`src/rtl/seq_multiplier_pkg.sv`:
```
`default_nettype none
// ============================================================================
// Module  : seq_multiplier_pkg
// Brief   : Shared state encoding for the shift-add multiplier sequencer.
// Revision: 1.0 - initial release
// ============================================================================
package seq_multiplier_pkg;

    // Encodings are shared with the divider/ALU sequencer blocks.
    typedef enum logic [1:0] {
        ST_IDLE = 2'd0,
        ST_RUN  = 2'd1,
        ST_FIX  = 2'd2
    } state_t;

endpackage : seq_multiplier_pkg
`default_nettype wire

```
`src/rtl/seq_multiplier_twos_abs.sv`:
```
`default_nettype none
// ============================================================================
// Module  : twos_abs
// Brief   : Conditional two's-complement negate (absolute value / sign apply).
// Revision: 1.0 - initial release
// ============================================================================
module twos_abs #(
    parameter int W          = 8,
    parameter bit SIGN_GATED = 1'b1
) (
    input  logic [W-1:0] x,
    input  logic         en,
    output logic [W-1:0] y
);

    logic w_neg;

    // SIGN_GATED=1 gives |x|; SIGN_GATED=0 negates whenever en is set,
    // which applies a sign to a magnitude whose MSB is always clear.
    assign w_neg = SIGN_GATED ? (en & x[W-1]) : en;
    assign y     = w_neg ? (~x + W'(1)) : x;

endmodule : twos_abs
`default_nettype wire

```
`src/rtl/seq_multiplier.sv`:
```
`default_nettype none
// ============================================================================
// Module  : seq_multiplier
// Brief   : Radix-2 shift-add WIDTH x WIDTH multiplier, signed/unsigned per op.
// Revision: 1.0 - initial release
// ============================================================================
module seq_multiplier
    import seq_multiplier_pkg::*;
#(
    parameter int WIDTH = 8
) (
    input  logic                 clk,
    input  logic                 rst_n,
    input  logic                 start,
    input  logic                 signed_mode,
    input  logic [WIDTH-1:0]     a,
    input  logic [WIDTH-1:0]     b,
    output logic [2*WIDTH-1:0]   op,
    output logic                 busy,
    output logic                 done
);

    localparam int CNT_W = $clog2(WIDTH) + 1;

    state_t                 r_state;
    state_t                 w_next;
    logic [WIDTH-1:0]       r_mcand;
    logic [WIDTH-1:0]       r_mplier;
    logic [2*WIDTH-1:0]     r_acc;
    logic [CNT_W-1:0]       r_cnt;
    logic                   r_neg;

    logic [WIDTH-1:0]       w_abs_a;
    logic [WIDTH-1:0]       w_abs_b;
    logic [WIDTH:0]         w_sum;
    logic [2*WIDTH-1:0]     w_fix;
    logic                   w_last;

    twos_abs #(.W(WIDTH), .SIGN_GATED(1'b1)) u_abs_a (
        .x  (a),
        .en (signed_mode),
        .y  (w_abs_a)
    );

    twos_abs #(.W(WIDTH), .SIGN_GATED(1'b1)) u_abs_b (
        .x  (b),
        .en (signed_mode),
        .y  (w_abs_b)
    );

    twos_abs #(.W(2*WIDTH), .SIGN_GATED(1'b0)) u_fix (
        .x  (r_acc),
        .en (r_neg),
        .y  (w_fix)
    );

    // Carry out of the upper-half add becomes the new accumulator MSB on shift.
    assign w_sum  = {1'b0, r_acc[2*WIDTH-1:WIDTH]}
                  + (r_mplier[0] ? {1'b0, r_mcand} : {(WIDTH+1){1'b0}});
    assign w_last = (r_cnt == CNT_W'(WIDTH-1));
    assign busy   = (r_state != ST_IDLE);

    always_ff @(posedge clk or negedge rst_n) begin
        if (!rst_n) begin
            r_state <= ST_IDLE;
        end else begin
            r_state <= w_next;
        end
    end

    always_comb begin
        w_next = r_state;
        case (r_state)
            ST_IDLE: if (start)  w_next = ST_RUN;
            ST_RUN:  if (w_last) w_next = ST_FIX;
            ST_FIX:  w_next = ST_IDLE;
            default: w_next = ST_IDLE;
        endcase
    end

    always_ff @(posedge clk or negedge rst_n) begin
        if (!rst_n) begin
            r_mcand  <= '0;
            r_mplier <= '0;
            r_acc    <= '0;
            r_cnt    <= '0;
            r_neg    <= 1'b0;
            op       <= '0;
            done     <= 1'b0;
        end else begin
            done <= 1'b0;
            case (r_state)
                ST_IDLE: begin
                    if (start) begin
                        r_mcand  <= w_abs_a;
                        r_mplier <= w_abs_b;
                        r_neg    <= signed_mode & (a[WIDTH-1] ^ b[WIDTH-1]);
                        r_acc    <= '0;
                        r_cnt    <= '0;
                    end
                end
                ST_RUN: begin
                    r_acc    <= {w_sum, r_acc[WIDTH-1:1]};
                    r_mplier <= {1'b0, r_mplier[WIDTH-1:1]};
                    r_cnt    <= r_cnt + CNT_W'(1);
                end
                ST_FIX: begin
                    op   <= w_fix;
                    done <= 1'b1;
                end
                default: begin
                    done <= 1'b0;
                end
            endcase
        end
    end

endmodule : seq_multiplier
`default_nettype wire

```
`config.mk`:
```
export PLATFORM = asap7
export DESIGN_NAME = seq_multiplier
export DESIGN_NICKNAME = d
export VERILOG_FILES = /design/src/rtl/seq_multiplier_pkg.sv /design/src/rtl/seq_multiplier_twos_abs.sv /design/src/rtl/seq_multiplier.sv
export SDC_FILE = /design/constraint.sdc
export NUM_CORES = 1
export LEC_CHECK = 0
export ABC_AREA = 1
export BUFFER_PORTS_ARGS = -buffer_cell BUFx2_ASAP7_75t_R
export CORE_ASPECT_RATIO = 0.7
export CORE_UTILIZATION = 54
export CORNER = TC
export CTS_BUF_LIST = BUFx16f_ASAP7_75t_R
export CTS_CLUSTER_SIZE = 16
export DETAILED_ROUTE_END_ITERATION = 10
export GPL_TIMING_DRIVEN = 0
export PLACE_DENSITY = 0.83
export SETUP_SLACK_MARGIN = 50.0
export SLEW_MARGIN = 15
export SYNTH_ARGS = -nofsm -noshare
export SYNTH_HDL_FRONTEND = slang
export SYNTH_SLANG_ARGS = --single-unit
```
`constraint.sdc`:
```
# times in ps, capacitances in fF
create_clock -name clk -period 260 [get_ports clk]
set_input_delay 52 -clock clk [delete_from_list [all_inputs] [get_ports clk]]
set_output_delay 52 -clock clk [all_outputs]
set_load 1 [all_outputs]
```
==> metrics.txt, run 1 <==
Setup crit end kind flop; Synth cell types 29; DRT M2 WL between 300 and 400 um; Slowest-stage cell, CP DFFASRHQNx1; final setup vio count 9; most frequent cells in the layout INVx1, DFFASRHQNx1, TIEHIx1, AO21x1, BUFx2; accumulated negative setup slack -32.37 ps; worst-path cell chain BUFx6f -> OR3x1 -> AND2x2 -> NAND3x1 -> AOI21x1 -> AND2x2 -> OAI21x1; drt wl/cell 1.687 um; drt initial violations 74; Row Count 29; Longest Clk Path Bufs 2; worst-case clock skew approximately 2.9 ps; RSZ-0062 raised after global routing true; post-synthesis sequential area ratio about two fifths; setup ws final -8.071 ps; final wirelength roughly 970 um; total die area about 140 um^2; clock insertion delay at the later pin of the skew report 41 ps; VDD IR max ~8.3 mV; commonest non-fill, non-tap cell in the layout INVx1; Core Footprint 90.91 um^2; Syn Area/Cell about 0.14 um^2; PortBufs 37; Final Cell Area about 66 um^2; Final HPWL DP ~680 um; Power Density around 28,000 nW/um^2; crit-path max cell delay between 70 and 80 ps; max_slew headroom about 80%; Pre-antenna DRT Iters 4; first-pass GRT wire length 1.581 mm; fin crit period between 200 and 300 ps; CTS tree done; leakage power total between 50 and 60 nW; number of diodes 0; clock root buffer BUFx16f; top_reg_cell synth DFFASRHQNx1; final hold viol count 0; Max Fanout on Critical Path 8; Tot GR Track Use between 8 and 9%; P&R area growth vs syn 27.44%; Post-Syn Instances approximately 380; Final GP Congestion roughly 0.56; Crit path arrival time 290 ps; crit share post-route 103.1%; Post-Syn Area ~52 um^2; die width 13.68 um; total of max-cap violations 0; Top cell by count, worst path AND2x2; M3 wire length between 400 and 500 um; Num CTS Buffers 5; register clock-pin slew on the reported worst setup and hold paths 13 ps; routed wl M4 ~94 um; share of cells above drive strength 1 33.08%; Die Y 10.18 um; H-tree Lvls 2; status finished with violations; post-route ant nets 0; CTS sink count 56; # IOs 38; critical path type flop to flop; residual DRC count 0; GRT overflow 0; Initial Util about 57%; Synth Warn # 1; vias per cell about 6.6; Seq cells post-synth 56; Startpoint Class flop; asr flop ratio synth 100.0%; via count 3,776; Slew Limit Fails 0; failing checks negative setup slack; placed cell areas 58.80 um^2; worst slew pin tran ~64 ps; largest net degree at the start of global routing 57; Peak Freq roughly 3.7 GHz; Total Nets Final approximately 540; Worst Path Required 282 ps; Hold Crit Class input pin to async pin; vias in the first global route between 3,000 and 4,000
==> layer usage <==
metal	up-vias	GRT usage [%]	share of wire (%)
M1	1444	-	-
M2	2090	21.15	39
M3	224	17.15	49
M4	18	1.848	9.7
M5	0	1.841	2.2
M6	0	0	0
M7	-	0	0
==> synthesized netlist by cell type, types with 2 or more instances <==
cell type	n	area [um^2]
INVx1	66	2.887
OR3x1	11	0.9623
NAND2x1	22	1.925
XNOR2x2	4	0.6415
BUFx3	4	0.3499
DFFASRHQNx1	56	21.23
AOI21x1	14	1.633
AO32x1	11	1.283
BUFx2	7	0.5103
NOR2x1	36	3.149
OAI22x1	8	1.166
OA21x2	13	1.327
OAI21x1	31	3.616
AND2x2	14	1.225
NOR2x2	2	0.2916
AO21x1	40	3.499
BUFx6f	2	0.2916
XOR2x2	23	3.689
AND3x1	7	0.6124
==> worst max-delay path, delay by kind of cell (launching register included) <==
kind,cells,cell delay [ps]
simple gates,4,109
flops,1,75
buf+inv,1,31
compound gates,2,31
==> state kept, by name, summed over array words and instances, names as in the netlist <==
register and cells:
r_acc 16, r_mcand 8, op 16, done 1, r_state 2, r_mplier 8
r_cnt 4, r_neg 1
==> what timing repair did <==
item / in CTS / in global routing
gates cloned: 1 / 2
pin swaps: 20 / 22
hold buffers: 0 / 0
setup endpoints to repair: 50 / 52
gates resized for setup: 24 / 20
setup buffers: 22 / 9
endpoints found under the hold margin: 0 / 0
==> per-stage QoR <==
stage               instances  hold slack [ps]  power, mW  setup WS [ps]  util [%]
finish                    575            13.19      1.813         -8.071     72.32
global route              575            12.65      1.880         -17.33     72.32
CTS                       562            36.23      1.746         -6.164     69.74
detailed placement        531            56.67      1.417         -18.07     64.68
global placement          531            55.95      1.400         -14.27     64.68
floorplan                 436            30.84      1.281         -2.123         -
==> final timing paths <==
check / start / cells after the start / endpoint / slack, ps
max in group asynchronous: rst_n / 3 / r_acc[9] / 157
min in group clk: a[0] / 2 / r_mcand[0] / 37
min reg2reg: r_mplier[7] / 1 / r_mplier[7] / 56
max: r_mplier[0] / 7 / r_acc[13] / -8
min: rst_n / 1 / r_mplier[6] / 13
max reg2reg: r_mplier[0] / 7 / r_acc[13] / -8
==> cells by family (layout without fill, tap and decap cells) <==
group	after synthesis	after routing	share of synthesized area [%]
xor+xnor	27	27	8.395
simple gates	100	100	18.15
compound gates	117	117	24.28
buf+inv	80	161	7.942
flops	56	56	41.15
other cells	1	56	0.08479
==> layout make-up <==
class	count	area (um^2)
buffer	13	1.881
clock buffer	5	1.604
clock inverter	3	0.2333
fill	424	25.17
inverter	67	3.149
multi-input combinational	244	26.83
sequential	56	21.23
tap	58	1.691
tie	56	2.449
timing repair buffer	73	6.678
==> power by group <==
group,internal [mW],switching (mW)
Clock,0.139,0.0971
Sequential,0.411,0.106
Combinational,0.537,0.525
Note: power is estimated with default switching activity, not from simulation.
==> inputs of run 2 (changes only) <==
Settings changed: CELL_PAD_IN_SITES_DETAIL_PLACEMENT set to 0, CELL_PAD_IN_SITES_GLOBAL_PLACEMENT set to 2, CORE_UTILIZATION 54 to 36.
==> run 2 against run 1 <==
  * The flow now finishes without violations
  * Non-clock buffer count grew 11
  * Total power is 3.0% higher
  * Hold slack lost 2.5 ps
  * Clock power up 3%
  * Register-to-register slack gained 9 ps
  * Flip-flop and latch count did not move
  * Largest power group unchanged
==> metrics.txt, run 2 (synthesis gave the netlist of run 1 again) <==
Setup crit end kind flop; via count approximately 3,600; Die Y ~12 um; worst slew pin tran 65.46 ps; PortBufs 37; Final HPWL DP a little over 700 um; Power Density roughly 28,000 nW/um^2; Bufs and invs on worst path 2; clock root buffer BUFx16f; Tot Pwr roughly 1.9 mW; fin util between 40% and 50%; RSZ-0062 raised after global routing true; Total Nets Final roughly 550; Crit path arrival time 285 ps; worst-case clock skew approximately 3.3 ps; drt wl/cell 1.658 um; largest net degree at the start of global routing 57; commonest non-fill, non-tap cell in the layout INVx1; Peak Freq 3.856 GHz; CTS tree done; worst-path cell chain BUFx6f -> BUFx6f -> OR3x2 -> NAND2x2 -> NOR2x2 -> AOI21x1 -> OAI21x1 -> AND2x4 -> OAI21x1; Clock power frac about an eighth; Startpoint Class flop; max_slew headroom 79.54%; vias per cell 6.070; hold buffer count at CTS 0; internal power 1.128 mW; final hold viol count 0; status finished, final reports clean; most frequent cells in the layout INVx1, DFFASRHQNx1, TIEHIx1, AO21x1, BUFx2; number of diodes 0; Finished Layout Cells 600; register share of total power between 20% and 30%; Row Count 36; drt initial violations just under 90; final setup vio count 0; clock insertion delay at the later pin of the skew report approximately 43 ps; Comb power frac 59.8%; crit share post-route around 100%; Tot GR Track Use 6.411%; Final GP Congestion 0.5428; Longest Clk Path Bufs 2; residual DRC count 0; # IOs 38; Final Cell Area just under 70 um^2; Worst path depth 9; Regs by FF count op (16), r_acc (16); P&R area growth vs syn 31.06%; H-tree Lvls 2; Num CTS Buffers 5; Initial Util 37.23%; Worst Path Required roughly 290 ps; Slew Limit Fails 0; leakage power total 52.22 nW; Switching Share between 30% and 40%; kind of cell adding the most delay to the critical path simple AND/OR/NAND/NOR gates; CTS sink count 56; cell count after placement about 550; post-route ant nets 0; fill count roughly 730; worst r2r path cells 9; Slowest-stage cell, CP DFFASRHQNx1; Pre-antenna DRT Iters 2; Hold Crit Class input pin to async pin; total die area roughly 200 um^2; fin crit period between 200 and 300 ps; register clock-pin slew on the reported worst setup and hold paths 13 ps; placed cell areas between 50 and 60 um^2; Max Fanout on Critical Path 6; Psw approximately 740 uW; total of max-cap violations 0; VDD IR max about 7 mV; critical path type flop to flop; GRT overflow 0; crit-path max cell delay between 50 and 60 ps; final wirelength 995 um; accumulated negative setup slack 0 ps; share of cells above drive strength 1 between 30% and 40%; die width between 15 and 20 um; first-pass GRT wire length ~1.7 mm; Core Footprint between 100 and 150 um^2; vias in the first global route 3,378
## run 2: cell count changes in the layout (fill, tap and decap cells not counted), moves of 2 or more
cell     change
BUFx12f      -2
INVx2        +5
BUFx3        +5
INVx1        -3
BUFx6f       +7
INVx3        -2
## run 2: routing by layer
metal,wire length (um),vias to the layer above,global-route usage [%]
M7,0,-,0
M6,0,0,0
M5,20,0,1.262
M4,66,20,1.791
M3,443,119,11.38
M2,464,2037,17.16
M1,-,1466,-
## run 2: worst register-to-register path: stages, from the launching register on
cell         delay (ps)
DFFASRHQNx1          59
BUFx6f               25
BUFx6f               20
OR3x2                39
NAND2x2              16
NOR2x2               15
AOI21x1              16
OAI21x1              17
AND2x4               23
OAI21x1              11
## run 2: final cells by class
cell class	count	area, um^2	area share (%)
tap	72	2.100	3.105
multi-input combinational	244	27.00	39.94
clock inverter	3	0.2770	0.4097
sequential	56	21.23	31.40
clock buffer	5	1.604	2.372
tie	56	2.449	3.623
buffer	13	1.793	2.653
inverter	67	3.135	4.637
timing repair buffer	84	8.019	11.86
## run 2: repair_timing
action / 4_1_cts / 5_1_grt
pin swaps: 26 / 23
endpoints found under the setup margin: 51 / 46
gates resized for setup: 22 / 25
cloned: 3 / 1
setup buffers: 30 / 11
## run 2: worst paths after layout
| kind | start | to | slack, ps |
|---|---|---|---|
| max | r_mplier[0] | r_acc[14] | 0.7 |
| min | rst_n | r_mplier[6] | 11 |
| max reg2reg | r_mplier[0] | r_acc[14] | 0.7 |
| min reg2reg | r_mplier[7] | r_mplier[7] | 56 |
| max in group asynchronous | rst_n | op[12] | 160 |
| min in group clk | a[0] | r_mcand[0] | 35 |
## run 2: power by group through the flow
stage                     Combinational [mW]  Sequential, mW  Clock, mW
after CTS                               1.03           0.512      0.245
after global placement                 0.892           0.521          0
after floorplan                        0.774           0.507          0
after detailed placement               0.901           0.523          0
final                                   1.12           0.510      0.242
after global routing                    1.17           0.520      0.253
## run 2: per-stage QoR
step	setup WS [ps]	hold slack, ps
2_1_floorplan	-2.123	30.84
6_report	0.6514	10.73
4_1_cts	-2.582	34.70
3_3_place_gp	-20.47	56.10
3_5_place_dp	-21.76	56.89
5_1_grt	-7.559	8.632
==> inputs of run 3 (changes only) <==
Settings changed: RECOVER_POWER set to 100.
==> run 3 against run 2 <==
  * Total power decreased by 1.6%
  * Register-to-register slack about the same
  * Sequential power about the same
  * Wire length decreased by 0.20%
  * Flip-flop and latch count unchanged
  * Clock power about the same
  * Critical path depth unchanged
  * Clock-buffer cell count unchanged
  * Clock skew increased by 0.27 ps
  * Design area decreased by 1.9%
  * Sequential share of layout area increased by 0.62 points
  * Critical path type unchanged
  * Largest power group unchanged
  * Highest routed layer unchanged
==> metrics.txt, run 3 (synthesis gave the netlist of run 1 again) <==
vias per cell roughly 6.0; Longest Clk Path Bufs 2; Hold Crit Class input pin to async pin; accumulated negative setup slack 0 ps; Worst Path Required ~290 ps; PortBufs 37; kind of cell adding the most delay to the critical path simple AND/OR/NAND/NOR gates; max_slew headroom 64.23%; Startpoint Class flop; final hold viol count 0; critical path type flop to flop; Regs by FF count op (16), r_acc (16); post-route ant nets 0; Final HPWL DP 724.3 um; Initial Util between 30 and 40%; crit share post-route ~100%; register clock-pin slew on the reported worst setup and hold paths roughly 13 ps; Max Fanout on Critical Path 6; worst slew pin tran 114.5 ps; Row Count 36; Crit path arrival time 285 ps; routed wl M4 72 um; final wirelength 993 um; DRT M2 WL around 460 um; drt wl/cell roughly 1.7 um; Slowest-stage cell, CP DFFASRHQNx1; Bufs and invs on worst path 2; drt initial violations 93; GRT overflow 0; fin crit period approximately 260 ps; residual DRC count 0; M3 wire length about 440 um; first-pass GRT wire length between 1.5 and 2 mm; RSZ-0062 raised after global routing true; final setup vio count 0; Hold Slack slightly below 9 ps; number of diodes 0; worst-path cell chain BUFx6f -> BUFx6f -> OR3x2 -> NAND2x2 -> NOR2x2 -> AOI21x1 -> OAI21x1 -> AND2x4 -> OAI21x1; status finished, final reports clean; commonest non-fill, non-tap cell in the layout INVx1; vias in the first global route roughly 3,400; total die area slightly below 200 um^2; Slew Limit Fails 0; share of cells above drive strength 1 34.09%; Final GP Congestion 0.5428; CTS tree done; most frequent cells in the layout INVx1, DFFASRHQNx1, TIEHIx1, BUFx2, AO21x1; clock root buffer BUFx16f; via count approximately 3,600; largest net degree at the start of global routing between 50 and 60; Peak Freq between 3 and 4 GHz; Core Footprint roughly 140 um^2; H-tree Lvls 2; VDD IR max roughly 7 mV; CTS sink count 56; clock insertion delay at the later pin of the skew report approximately 42 ps; Total Nets Final between 500 and 600; flop2flop setup slack between 0.2 and 0.25 ps; Setup crit end kind flop; # IOs 38; crit-path max cell delay just under 60 ps; Die Y 12.02 um; Tot GR Track Use 6.411%; die width 16.31 um; worst-case clock skew between 3 and 4 ps; fin util ~48%; leakage power total between 40 and 50 nW; P&R area growth vs syn 28.52%; Pre-antenna DRT Iters 3; Num CTS Buffers 5; Power Density between 20,000 and 30,000 nW/um^2; total of max-cap violations 0
run 3: cell types whose count changed in the layout (fill, tap and decap cells not counted), moves of 2 or more:
cell     before  now
BUFx2        37   50
BUFx3        35   30
BUFx6f       20   16
INVx1        58   62
INVx3         3    0
BUFx16f       7    5
BUFx4f        2    0
NOR2x1       30   32
NOR2x2        8    6
run 3: what timing repair did:
| action | 4_1_cts | 5_1_grt |
|---|---|---|
| cloned | 3 | 1 |
| setup endpoints to repair | 51 | 46 |
| resized for setup | 22 | 25 |
| setup buffers | 30 | 11 |
| hold buffers | 0 | 0 |
| pin swaps | 26 | 23 |
run 3: worst register-to-register path: cells and delay by family (launching register included):
kind / cells / stage delay, ps
buffers and inverters: 2 / 45
DFF: 1 / 59
AOI/OAI and AO/OA: 3 / 45
and+or+nand+nor: 4 / 94
run 3: worst paths after layout:
check | startpoint | endpoint | cells after the start
worst max-delay path | r_mplier[0] | r_acc[14] | 9
worst min-delay path | rst_n | r_mplier[6] | 1
worst max register to register | r_mplier[0] | r_acc[14] | 9
worst min register to register | r_mplier[4] | r_mplier[4] | 1
max in group asynchronous | rst_n | op[9] | 3
min in group clk | a[0] | r_mcand[0] | 2
run 3: layout make-up:
class                      count  area [um^2]
tap                           72        2.100
inverter                      67        3.003
fill                         748        72.27
buffer                        13        1.589
sequential                    56        21.23
clock inverter                 3       0.2770
clock buffer                   5        1.604
multi-input combinational    244        26.77
tie                           56        2.449
timing repair buffer          84        7.275
run 3: report_power, final:
group          switching [mW]  leakage (nW)  total, mW  internal [mW]
Sequential             0.0989          9.39      0.509          0.411
Clock                   0.102          2.89      0.242          0.140
Combinational           0.529          37.3       1.09          0.558
run 3: routing by layer:
metal / share of wire [%] / global-route usage [%]
M2: 46 / 17.16
M3: 44 / 11.38
M4: 7.3 / 1.791
M5: 2.0 / 1.262
M6: 0 / 0
M7: 0 / 0
run 3: per-stage QoR:
stage	cell area, um^2	worst slack, ps	total power, mW	std cells
4_1_cts	64.90	-2.582	1.791	586
2_1_floorplan	54.41	-2.123	1.281	436
6_report	66.30	0.2214	1.838	600
3_5_place_dp	59.21	-21.76	1.424	545
5_1_grt	66.30	-7.559	1.918	600
3_3_place_gp	59.21	-20.47	1.414	545
